File: src/rtl/fifo_rd_drain_pkg.sv
// Shared types and constants for the fifo_rd_drain read-side drain engine.
package fifo_rd_drain_pkg;

  typedef enum logic [1:0] {
    IDLE,
    RUN,
    FINISH
  } drain_state_e;

  localparam int unsigned RD_LAT    = 1;
  localparam int unsigned BUF_DEPTH = 2;

  function automatic int unsigned cnt_width(input int unsigned n);
    return (n > 1) ? $clog2(n) : 1;
  endfunction

endpackage

File: src/rtl/fifo_rd_skid_buf.sv
// Two-entry in-order buffer holding {last,data} words between the FIFO read port and the stream.
module fifo_rd_skid_buf
  import fifo_rd_drain_pkg::*;
#(
  parameter int unsigned DW = 9
) (
  input  logic          clk,
  input  logic          rst_n,
  input  logic          push,
  input  logic [DW-1:0] push_data,
  input  logic          pop,
  output logic [DW-1:0] head,
  output logic [1:0]    count
);

  logic [DW-1:0] mem [BUF_DEPTH];
  logic          wr_ptr;
  logic          rd_ptr;
  logic          do_push;
  logic          do_pop;

  assign do_pop  = pop && (count != 2'd0);
  assign do_push = push && ((count < 2'(BUF_DEPTH)) || do_pop);
  assign head    = mem[rd_ptr];

  always_ff @(posedge clk or negedge rst_n) begin
    if (!rst_n) begin
      for (int unsigned i = 0; i < BUF_DEPTH; i++) mem[i] <= '0;
      wr_ptr <= 1'b0;
      rd_ptr <= 1'b0;
      count  <= '0;
    end else begin
      if (do_push) begin
        mem[wr_ptr] <= push_data;
        wr_ptr      <= ~wr_ptr;
      end
      if (do_pop) rd_ptr <= ~rd_ptr;
      case ({do_push, do_pop})
        2'b10:   count <= count + 2'd1;
        2'b01:   count <= count - 2'd1;
        default: count <= count;
      endcase
    end
  end

endmodule

File: src/rtl/fifo_rd_drain.sv
// Read-domain drain engine: pops async_fifo words and re-presents them as framed packets.
// Optional statistics outputs are enabled by defining FIFO_RD_DRAIN_STATS_EN.
module fifo_rd_drain
  import fifo_rd_drain_pkg::*;
#(
  parameter int unsigned W       = 8,
  parameter int unsigned PKT_LEN = 4
) (
  input  logic         rd_clk,
  input  logic         rd_rst,
  input  logic         drain_en,
  input  logic         fifo_empty,
  input  logic [W-1:0] fifo_data,
  output logic         fifo_r_en,
  output logic         m_valid,
  output logic [W-1:0] m_data,
  output logic         m_last,
  input  logic         m_ready,
  output logic         busy
`ifdef FIFO_RD_DRAIN_STATS_EN
  ,
  output logic [15:0]  pop_count,
  output logic [15:0]  stall_count
`endif
);

  localparam int unsigned    CW   = cnt_width(PKT_LEN);
  localparam logic [CW-1:0]  LAST = CW'(PKT_LEN - 1);

  drain_state_e      state;
  logic [CW-1:0]     iss_cnt;
  logic [RD_LAT-1:0] inflight;
  logic [RD_LAT-1:0] inflight_last;
  logic [1:0]        buf_cnt;
  logic [W:0]        head;
  logic              pop;
  logic [2:0]        occ;
  logic              issue_ok;

  assign pop = m_valid && m_ready;
  assign occ = {1'b0, buf_cnt} + {2'b0, inflight[0]} - {2'b0, pop};

  always_comb begin
    issue_ok = 1'b0;
    case (state)
      RUN:     issue_ok = drain_en;
      FINISH:  issue_ok = (iss_cnt != '0);
      default: issue_ok = 1'b0;
    endcase
  end

  // RUN also gates on drain_en so a stop request never opens a new packet.
  assign fifo_r_en = issue_ok && !fifo_empty && (occ < 3'(BUF_DEPTH));

  // Framing tag is fixed at issue time; in-order delivery makes it equal out_cnt==PKT_LEN-1.
  always_ff @(posedge rd_clk or negedge rd_rst) begin
    if (!rd_rst) begin
      state         <= IDLE;
      iss_cnt       <= '0;
      inflight      <= '0;
      inflight_last <= '0;
    end else begin
      inflight      <= RD_LAT'(fifo_r_en);
      inflight_last <= RD_LAT'(iss_cnt == LAST);
      if (fifo_r_en) iss_cnt <= (iss_cnt == LAST) ? '0 : iss_cnt + 1'b1;
      case (state)
        IDLE: if (drain_en) state <= RUN;
        RUN: begin
          if (!drain_en) begin
            if (iss_cnt != '0) state <= FINISH;
            else if (!inflight[0] && buf_cnt == 2'd0) state <= IDLE;
          end
        end
        FINISH: begin
          if (iss_cnt == '0 && !inflight[0] && buf_cnt == 2'd0) state <= IDLE;
        end
        default: state <= IDLE;
      endcase
    end
  end

  fifo_rd_skid_buf #(
    .DW (W + 1)
  ) u_buf (
    .clk       (rd_clk),
    .rst_n     (rd_rst),
    .push      (inflight[0]),
    .push_data ({inflight_last[0], fifo_data}),
    .pop       (pop),
    .head      (head),
    .count     (buf_cnt)
  );

  assign m_valid = (buf_cnt != 2'd0);
  assign m_data  = head[W-1:0];
  assign m_last  = m_valid && head[W];
  assign busy    = (state != IDLE) || inflight[0] || (buf_cnt != 2'd0);

`ifdef FIFO_RD_DRAIN_STATS_EN
  always_ff @(posedge rd_clk or negedge rd_rst) begin
    if (!rd_rst) begin
      pop_count   <= '0;
      stall_count <= '0;
    end else begin
      if (fifo_r_en && pop_count != '1) pop_count <= pop_count + 16'd1;
      if (m_valid && !m_ready && stall_count != '1) stall_count <= stall_count + 16'd1;
    end
  end
`endif

endmodule
File: config.mk
export PLATFORM = asap7
export DESIGN_NAME = fifo_rd_drain
export DESIGN_NICKNAME = d
export VERILOG_FILES = /design/src/rtl/fifo_rd_drain_pkg.sv /design/src/rtl/fifo_rd_skid_buf.sv /design/src/rtl/fifo_rd_drain.sv
export SDC_FILE = /design/constraint.sdc
export NUM_CORES = 1
export LEC_CHECK = 0
export BUFFER_PORTS_ARGS = -buffer_cell BUFx2_ASAP7_75t_R
export CAP_MARGIN = 20
export CORE_UTILIZATION = 40
export CORNER = WC
export CTS_CLUSTER_SIZE = 20
export DETAILED_ROUTE_END_ITERATION = 8
export PLACE_DENSITY = 0.61
export SYNTH_ARGS = -nofsm -noshare
export SYNTH_HDL_FRONTEND = slang
export SYNTH_SLANG_ARGS = --single-unit
File: constraint.sdc
# times in ps, capacitances in fF
create_clock -name rd_clk -period 474 [get_ports rd_clk]
set_clock_uncertainty 10 [all_clocks]
set_input_delay 47.4 -clock rd_clk [delete_from_list [all_inputs] [get_ports rd_clk]]
set_output_delay 47.4 -clock rd_clk [all_outputs]
set_load 0.5 [all_outputs]
### Word level (Yosys, flattened, before mapping)

Index checks and enable logic that the tools add are counted.

| operators by class | value |
|---|---|
| add/subtract/negate cells | 5 |
| magnitude comparators | 5 |
| equal/unequal tests | 9 |
| multiplexer cells | 15 |
| bitwise operators | 4 |
| reduce and logical (&&, ||, !) cells | 23 |

Operators with widths:

| cell | number |
|---|---|
| $mux 9 | 4 |
| $bwmux 18 | 1 |
| $mux 2 | 6 |
| $logic_and 1x1->1 | 10 |
| $demux 9 s1 | 1 |
| $reduce_bool 2->1 | 4 |
| $eq 2x2->1 const B | 3 |
| $logic_not 2->1 | 3 |
| $ne 2x2->1 const B | 3 |
| $pmux 2 s3 | 1 |
| $add 2x1->2 const B | 2 |
| $eq 2x1->1 const B | 2 |
| $ge 2x2->1 const B | 2 |
| $not 1->2 | 2 |
| $pmux 2 s2 | 1 |
| $reduce_and 4->1 | 1 |
| $add 2x1->3 | 1 |
| $logic_or 1x1->1 | 3 |
| $lt 3x2->1 const B | 1 |
| $ne 3x3->1 const B | 1 |
| $sub 3x1->3 | 1 |
| $logic_not 1->1 | 2 |
| $lt 2x1->1 const B | 1 |
| $lt 2x2->1 const B | 1 |
| 3 further kinds | 4 |

| storage, ports and cells | value |
|---|---|
| bits in registers | 28 |
| input bits | 13 |
| output and inout port bits | 12 |
| logic and storage cells | 70 |

### Longest topological paths before layout

Gate-level depths: netlist (run 1).

| logic depth | value |
|---|---|
| depth after elaboration | 7 |
| gate-level depth with buffers | 7 |
| depth with buffers taken out | 5 |

### Cells and area by module

From an unflattened synthesis (run 1), not the netlist that was laid out.

| unflattened totals | value |
|---|---|
| cells, all modules | 150 |
| area total of the unflattened synthesis | 21.768 µm² |

By module, submodules not included:

| module | times used | cells an instance | area each (µm²) |
|---|---|---|---|
| fifo_rd_skid_buf | 1 | 111 | 16.650 |
| fifo_rd_drain | 1 | 39 | 5.118 |

### Least setup slack after synthesis (run 1)

No wires, ideal clock.

| timing | value |
|---|---|
| path type | register to register |
| start point | register inflight |
| end point | register u_buf.mem[17] (netlist name) |
| setup time | 34.1 ps |
| data arrival time | 358.4 ps |
| required time | 429.9 ps |
| setup slack | 71.5 ps |
| cell stages (with the launch flop) | 7 |
| cells stage by stage | DFFASRHQNx1 > INVx1 > OA21x2 > AND2x2 > BUFx2 > BUFx2 > OA21x2 |

| between the ends | value |
|---|---|
| longest elaborated chain between the ends | 1 |

Ends and longest elaborated chain:

| what | line | RTL |
|---|---|---|
| start: declaration | fifo_rd_drain.sv:32 | `logic [RD_LAT-1:0] inflight;` |
| start signal: assignment | fifo_rd_drain.sv:63 | `inflight <= RD_LAT'(fifo_r_en);` |
| $logic_and 1x1->1 | fifo_rd_skid_buf.sv:23 | `assign do_push = push && ((count < 2'(BUF_DEPTH)) \|\| do_pop);` |
| end signal: indexed assignment | fifo_rd_skid_buf.sv:34 | `mem[wr_ptr] <= push_data;` |
| end: declaration | fifo_rd_skid_buf.sv:16 | `logic [DW-1:0] mem [BUF_DEPTH];` |

No other way between the ends.
A chain may end at the register's enable or synchronous reset.

### Final worst setup path (run 1)

| timing | value |
|---|---|
| start point | register u_buf.count[1] |
| end point | output fifo_r_en |

| between the ends | value |
|---|---|
| longest elaborated chain between the ends | 5 |
| elaborated cells on any way between the ends | 6 |
| those cells by class | add/sub: 2; order compare: 1; reduce/logical: 3 |

Ends and longest elaborated chain:

| what | line | RTL |
|---|---|---|
| start: declaration | fifo_rd_skid_buf.sv:13 | `output logic [1:0] count` |
| start signal: assignment | fifo_rd_skid_buf.sv:39 | `2'b10: count <= count + 2'd1;` |
| start signal: assignment | fifo_rd_skid_buf.sv:40 | `2'b01: count <= count - 2'd1;` |
| start signal: assignment | fifo_rd_skid_buf.sv:41 | `default: count <= count;` |
| parallel branches: the longest is 2 deep, another holds $add 2x1->3 | -- |  |
| $sub 3x1->3 * | fifo_rd_drain.sv:41 | `assign occ = {1'b0, buf_cnt} + {2'b0, inflight[0]} - {2'b0, pop};` |
| $lt 3x2->1 * | fifo_rd_drain.sv:53 | `assign fifo_r_en = issue_ok && !fifo_empty && (occ < 3'(BUF_DEPTH));` |
| $logic_and 1x1->1 * | fifo_rd_drain.sv:53 |  |
| end: declaration | fifo_rd_drain.sv:14 | `output logic fifo_r_en,` |

Mark *: on every way between the ends.

==> flow_summary.ini, run 1 <==
[outcome]
status = complete, no violations

[sta]
hold_violations = 0
tightest_slew_ps = 188
post-route-min-period_ps = 460
max_slew_margin = 0.413
finalSetupViolCount = 0
clock.fmax_mhz = 2170
drv_slew = 0
period_share = 0.971

[clock_network]
cts-root-buf = BUFx2
clkTransAtPathRegs_ps = 70
clock_sinks = 28
numCtsBuffers = 3
cts_buffer_depth = 2
clkLatencyLatePin_ps = 74
cts_tree = done
htree_levels = 1

[global_route]
grt_pass1_vias = 1414
grt_usage = 0.0527
grt_max_degree = 29
grt.overflow.total = 0
grt_pass1_wl_um = 600

[run]
maxCapViolCount = 0

[synth]
synth_most_common_cell = DFFASRHQNx1
async_flop_share = 1.00
synth_seq_cells = 28
synthesis.area_um2 = 21.1
syn_area_per_cell_um2 = 0.143
yosysTopAreaCellShare = 0.503
synthTopCellsByArea = DFFASRHQNx1, AO21x1, OA21x2
yosys.area.top_type = DFFASRHQNx1
synthTopCellsByCount = DFFASRHQNx1, INVx1, AO21x1, NOR2x1
ys_seq_area_frac = 0.503
synthFlopType = DFFASRHQNx1
synthCells = 147
synth_cell_types = 21
synth_warnings = 1

[setup_path]
endpoint_kind = output pin
critPathBufInv = 1
worstPathCellList = OR2x2 > OA211x2 > OA211x2 > BUFx2
arrival_ps = 403
slowest_stage = DFFASRHQNx1
cp_data_required_time_ps = 417
path_max_fanout = 5
path_delay_family = flip-flops
cpPeakStageDelay_ps = 126
worst_path_most_repeated_cell = OA211x2
startpoint_type = register
ff2ff_setup_slack_ps = 62
critPathKind = register to output pin

[power]
combPwrFrac = 0.472
seq_power_share = 0.432
swShare = 0.339
p_per_area_mw_per_mm2 = 10200
vdd_ir_drop_max_mv = 1.87
p_leak_nw = 227
switching_power_mw = 0.0909
p_clk_frac = 0.097
power.internal_mw = 0.177

[die]
die_y_um = 9.26
die_area_um2 = 85.7
rows = 26
initial_core_util = 0.418
pin_count = 25
core_um2 = 50.4
die_w_um = 9.26

[drt]
m4_wirelength_um = 22
vias_per_cell = 5.40
m2Wirelength_um = 129
vias = 1421
drc = 0
drt-total-wl_um = 352
drtAntennaViolNets = 0
highest_layer = M5
wl_m3_um = 185
wire_per_inst_um = 1.34
first_pass_iters = 2
initialDrtViolationCount = 33

[layout]
nNetsFinal = 225
fill_cells = 267
fin_util = 0.523
antenna_cells = 0
stdcell_area_um2 = 26.4
areaGrowthSynthToFinish_pct = 25.1
drive_above_1_share = 0.355

[placed_design]
port_buffers = 24
place_area_um2 = 24.7
place.gp.congestion = 0.524
hpwl_um = 252

[hold_path]
min_path_type = input port to asynchronous set/reset pin
metal layers:
layer / vias to the layer above / global-route usage
M7: - / 0
M6: 0 / 0
M5: 0 / 0.0202
M4: 17 / 0.0142
M3: 66 / 0.110
M2: 780 / 0.112
M1: 558 / -
worst paths after layout:
path / startpoint / end / depth (start not counted)
hold reg to reg: inflight_last$_DFF_PN0_ / u_buf.mem[17]$_DFFE_PN0P_ / 2
setup reg to reg: inflight$_DFF_PN0_ / u_buf.mem[8]$_DFFE_PN0P_ / 5
max in group asynchronous: rd_rst / u_buf.wr_ptr$_DFFE_PN0P_ / 2
hold / removal: rd_rst / u_buf.mem[16]$_DFFE_PN0P_ / 2
min in group rd_clk: fifo_data[0] / u_buf.mem[9]$_DFFE_PN0P_ / 3
setup / recovery: u_buf.count[1]$_DFFE_PN0P_ / fifo_r_en / 4
flip-flops by register name, summed over array words and instances (netlist names):
name           count
iss_cnt            2
u_buf.mem         18
u_buf.wr_ptr       1
u_buf.rd_ptr       1
inflight           1
state              2
inflight_last      1
u_buf.count        2
power by group through the flow:
stage               clock [mW]  sequential, mW  combinational (mW)
floorplan                    0           0.112               0.103
global placement             0           0.118               0.119
detailed placement           0           0.119               0.120
CTS                     0.0269           0.116               0.126
global route            0.0278           0.118               0.134
finish                  0.0260           0.116               0.126
cells by family (layout without fill, tap and decap cells):
family,after synthesis,after routing,synth area share
and+or+nand+nor,44,44,0.186
DFF,28,28,0.503
AOI/OAI and AO/OA,41,41,0.192
other,1,28,0.00207
xor gates and xnor gates,4,4,0.0318
buffers and inverters,29,66,0.0844
stage by stage:
| stage | hold slack [ps] | std cells | setup slack, ps | power (mW) | setup TNS (ps) |
|---|---|---|---|---|---|
| floorplan | 9.15 | 174 | 71.5 | 0.215 | 0 |
| global placement | 75.6 | 241 | 75.3 | 0.237 | 0 |
| detailed placement | 76.0 | 241 | 69.6 | 0.239 | 0 |
| CTS | 0.475 | 260 | 6.47 | 0.269 | 0 |
| global route | 0.866 | 263 | -0.786 | 0.280 | -0.786 |
| finish | 3.69 | 263 | 13.9 | 0.268 | 0 |
placed cells by master (no fill, tap or decap), drive strengths merged:
cell type	n
AO21	18
OR2	3
TIEHI	28
AO22	1
AND4	1
XNOR2	4
OA21	15
OR3	1
AOI21	1
OAI21	2
OA211	4
AND2	4
NAND2	15
NOR2	17
DFFASRHQN	28
INV	19
BUF	47
AND3	3
timing repair:
action                                  in CTS  in global routing
gates resized for setup                      0                  0
hold buffers                                10                  0
pin swaps                                    0                  1
hold endpoints to repair                    45                  0
endpoints found under the setup margin       1                  1
setup buffers                                5                  3
area by class of cell:
type | instances | area [um2] | area share
well taps | 52 | 1.52 | 0.0575
tie cells | 28 | 1.22 | 0.0464
flip-flops and latches | 28 | 10.6 | 0.402
clock buffers | 4 | 0.394 | 0.0149
multi-input cells | 89 | 8.65 | 0.328
repair buffers | 43 | 3.15 | 0.119
inverters | 19 | 0.831 | 0.0315
Note: power is estimated with default switching activity, not from simulation.
==> run 2, diff against run 1 <==
ABC_CLOCK_PERIOD_IN_PS = 374   (was not set)
PLACE_DENSITY = 0.63   (was 0.61)
clock period = 374 ps   (was 474 ps; I/O delays follow)
==> run 2 against run 1 <==
  * The run now ends with negative setup slack unresolved
  * Sequential power is 22% higher
  * Non-clock buffer count is 20 higher
  * Critical path depth is 1 higher
  * Via count is 9.4% higher
  * Clock-buffer cell count is 1 lower
  * Global-route usage is 0.25 points higher
  * Routed wire length is 12% higher
  * Setup slack worse by 71 ps
  * Clock power is 8.8% higher
==> flow_summary.ini, run 2 (synthesized netlist as in run 1, its figures left out) <==
[clock_network]
htree_levels = 1
cts-root-buf = BUFx2
clkLatencyLatePin_ps = 75
clock_sinks = 28
cts_buffer_depth = 2
numCtsBuffers = 3
clkTransAtPathRegs_ps = 69
cts_tree = done

[outcome]
status = finished with violations
violations = negative setup slack

[sta]
clock.fmax_mhz = 2320
hold_violations = 0
period_share = 1.15
setup_ws_ps = -57.4
drv_slew = 0
rsz0062_at_grt = yes
tightest_slew_ps = 187
max_slew_margin = 0.415
post-route-min-period_ps = 431
finalSetupViolCount = 14

[placed_design]
place_ws_ps = -4.40
port_buffers = 24
hpwl_um = 262
place.gp.congestion = 0.529
place_area_um2 = 25.3

[die]
initial_core_util = 0.418
core_um2 = 50.4
pin_count = 25
die_y_um = 9.26
rows = 26
die_w_um = 9.26
die_area_um2 = 85.7

[layout]
seqCellArea_um2 = 10.6
regMostFlops = u_buf.mem
mostFrequentLayoutCells = BUFx2, DFFASRHQNx1, TIEHIx1
antenna_cells = 0
fill_cells = 283
drive_above_1_share = 0.425
final_common_cell = BUFx2
multiInputGateArea_um2 = 9.19
largest_reg_flops = 18
stdcell_area_um2 = 28.7
areaGrowthSynthToFinish_pct = 36.0
nNetsFinal = 247

[global_route]
grt_pass1_vias = 1539
grt.overflow.total = 0
grt_max_degree = 29
grt_pass1_wl_um = 632
grt_usage = 0.0553

[power]
vdd_ir_drop_max_mv = 2.43
finalPower_mw = 0.361
p_leak_nw = 281
p_per_area_mw_per_mm2 = 12600

[hold_path]
min_path_type = input port to register

[drt]
drtAntennaViolNets = 0
drc = 0
drt-total-wl_um = 393
vias_per_cell = 5.45
first_pass_iters = 2
vias = 1554
wire_per_inst_um = 1.38
initialDrtViolationCount = 24

[run]
maxCapViolCount = 0

[setup_path]
arrival_ps = 384
startpoint_type = register
critPathKind = register to output pin
path_max_fanout = 3
endpoint_kind = output pin
cp_data_required_time_ps = 327
run 2: changes by cell type in the layout (fill, tap and decap cells not counted), sizes merged:
cell,before,now
AND2,4,6
INV,19,20
BUF,47,66
run 2: metal layers:
layer	share of wire	vias up	wire length (um)	track usage
M7	0	-	0	0
M5	0.046	0	18	0.0222
M1	-	605	-	-
M6	0	0	0	0
M2	0.37	853	146	0.113
M4	0.059	21	23	0.0142
M3	0.52	75	205	0.119
run 2: critical path: stages (launching register included):
cell and delay (ps):
DFFASRHQNx1 115, BUFx3 40, BUFx2 30, AO21x1 33
OA211x2 60, BUFx3 30
run 2: what timing repair did:
action / in CTS / in global routing
setup buffers: 4 / 6
hold buffers: 20 / 0
pin swaps: 3 / 4
gates cloned: 0 / 2
hold endpoints to repair: 46 / 0
setup endpoints to repair: 19 / 15
gates resized for setup: 16 / 4
run 2: power by group:
| part | internal, mW | switching [mW] |
|---|---|---|
| logic | 0.114 | 0.0777 |
| clock network | 0.00753 | 0.0207 |
| registers | 0.115 | 0.0262 |
| total | 0.236 | 0.125 |
run 2: path summary, 6_finish.rpt:
check,from,endpoint,slack [ps],cells past startpoint
setup reg to reg,u_buf.count[1]$_DFFE_PN0P_,iss_cnt[1]$_DFFE_PN0P_,-40,8
min in group asynchronous,rd_rst,u_buf.mem[9]$_DFFE_PN0P_,11,3
max in group asynchronous,rd_rst,state[0]$_DFFE_PN0P_,288,3
hold / removal,drain_en,state[0]$_DFFE_PN0P_,6,3
setup / recovery,u_buf.count[1]$_DFFE_PN0P_,fifo_r_en,-57,5
hold reg to reg,inflight_last$_DFF_PN0_,u_buf.mem[17]$_DFFE_PN0P_,80,2
run 2: layout make-up:
class                           instances  area share
Sequential cell                        28       0.370
Multi-Input combinational cell         91       0.320
Timing Repair Buffer                   63       0.174
Tap cell                               52      0.0529
Tie cell                               28      0.0427
Inverter                               19      0.0290
Clock buffer                            3     0.00763
Clock inverter                          1     0.00254
run 2: per-stage QoR:
| step | utilization | TNS [ps] | std cells | hold WS (ps) |
|---|---|---|---|---|
| after floorplan | - | -17.5 | 174 | -0.848 |
| after global placement | 0.501 | 0 | 249 | 65.9 |
| after detailed placement | 0.501 | -10.8 | 249 | 66.4 |
| after CTS | 0.551 | -194 | 277 | 3.48 |
| after global routing | 0.569 | -499 | 285 | 1.63 |
| final | 0.569 | -297 | 285 | 5.72 |
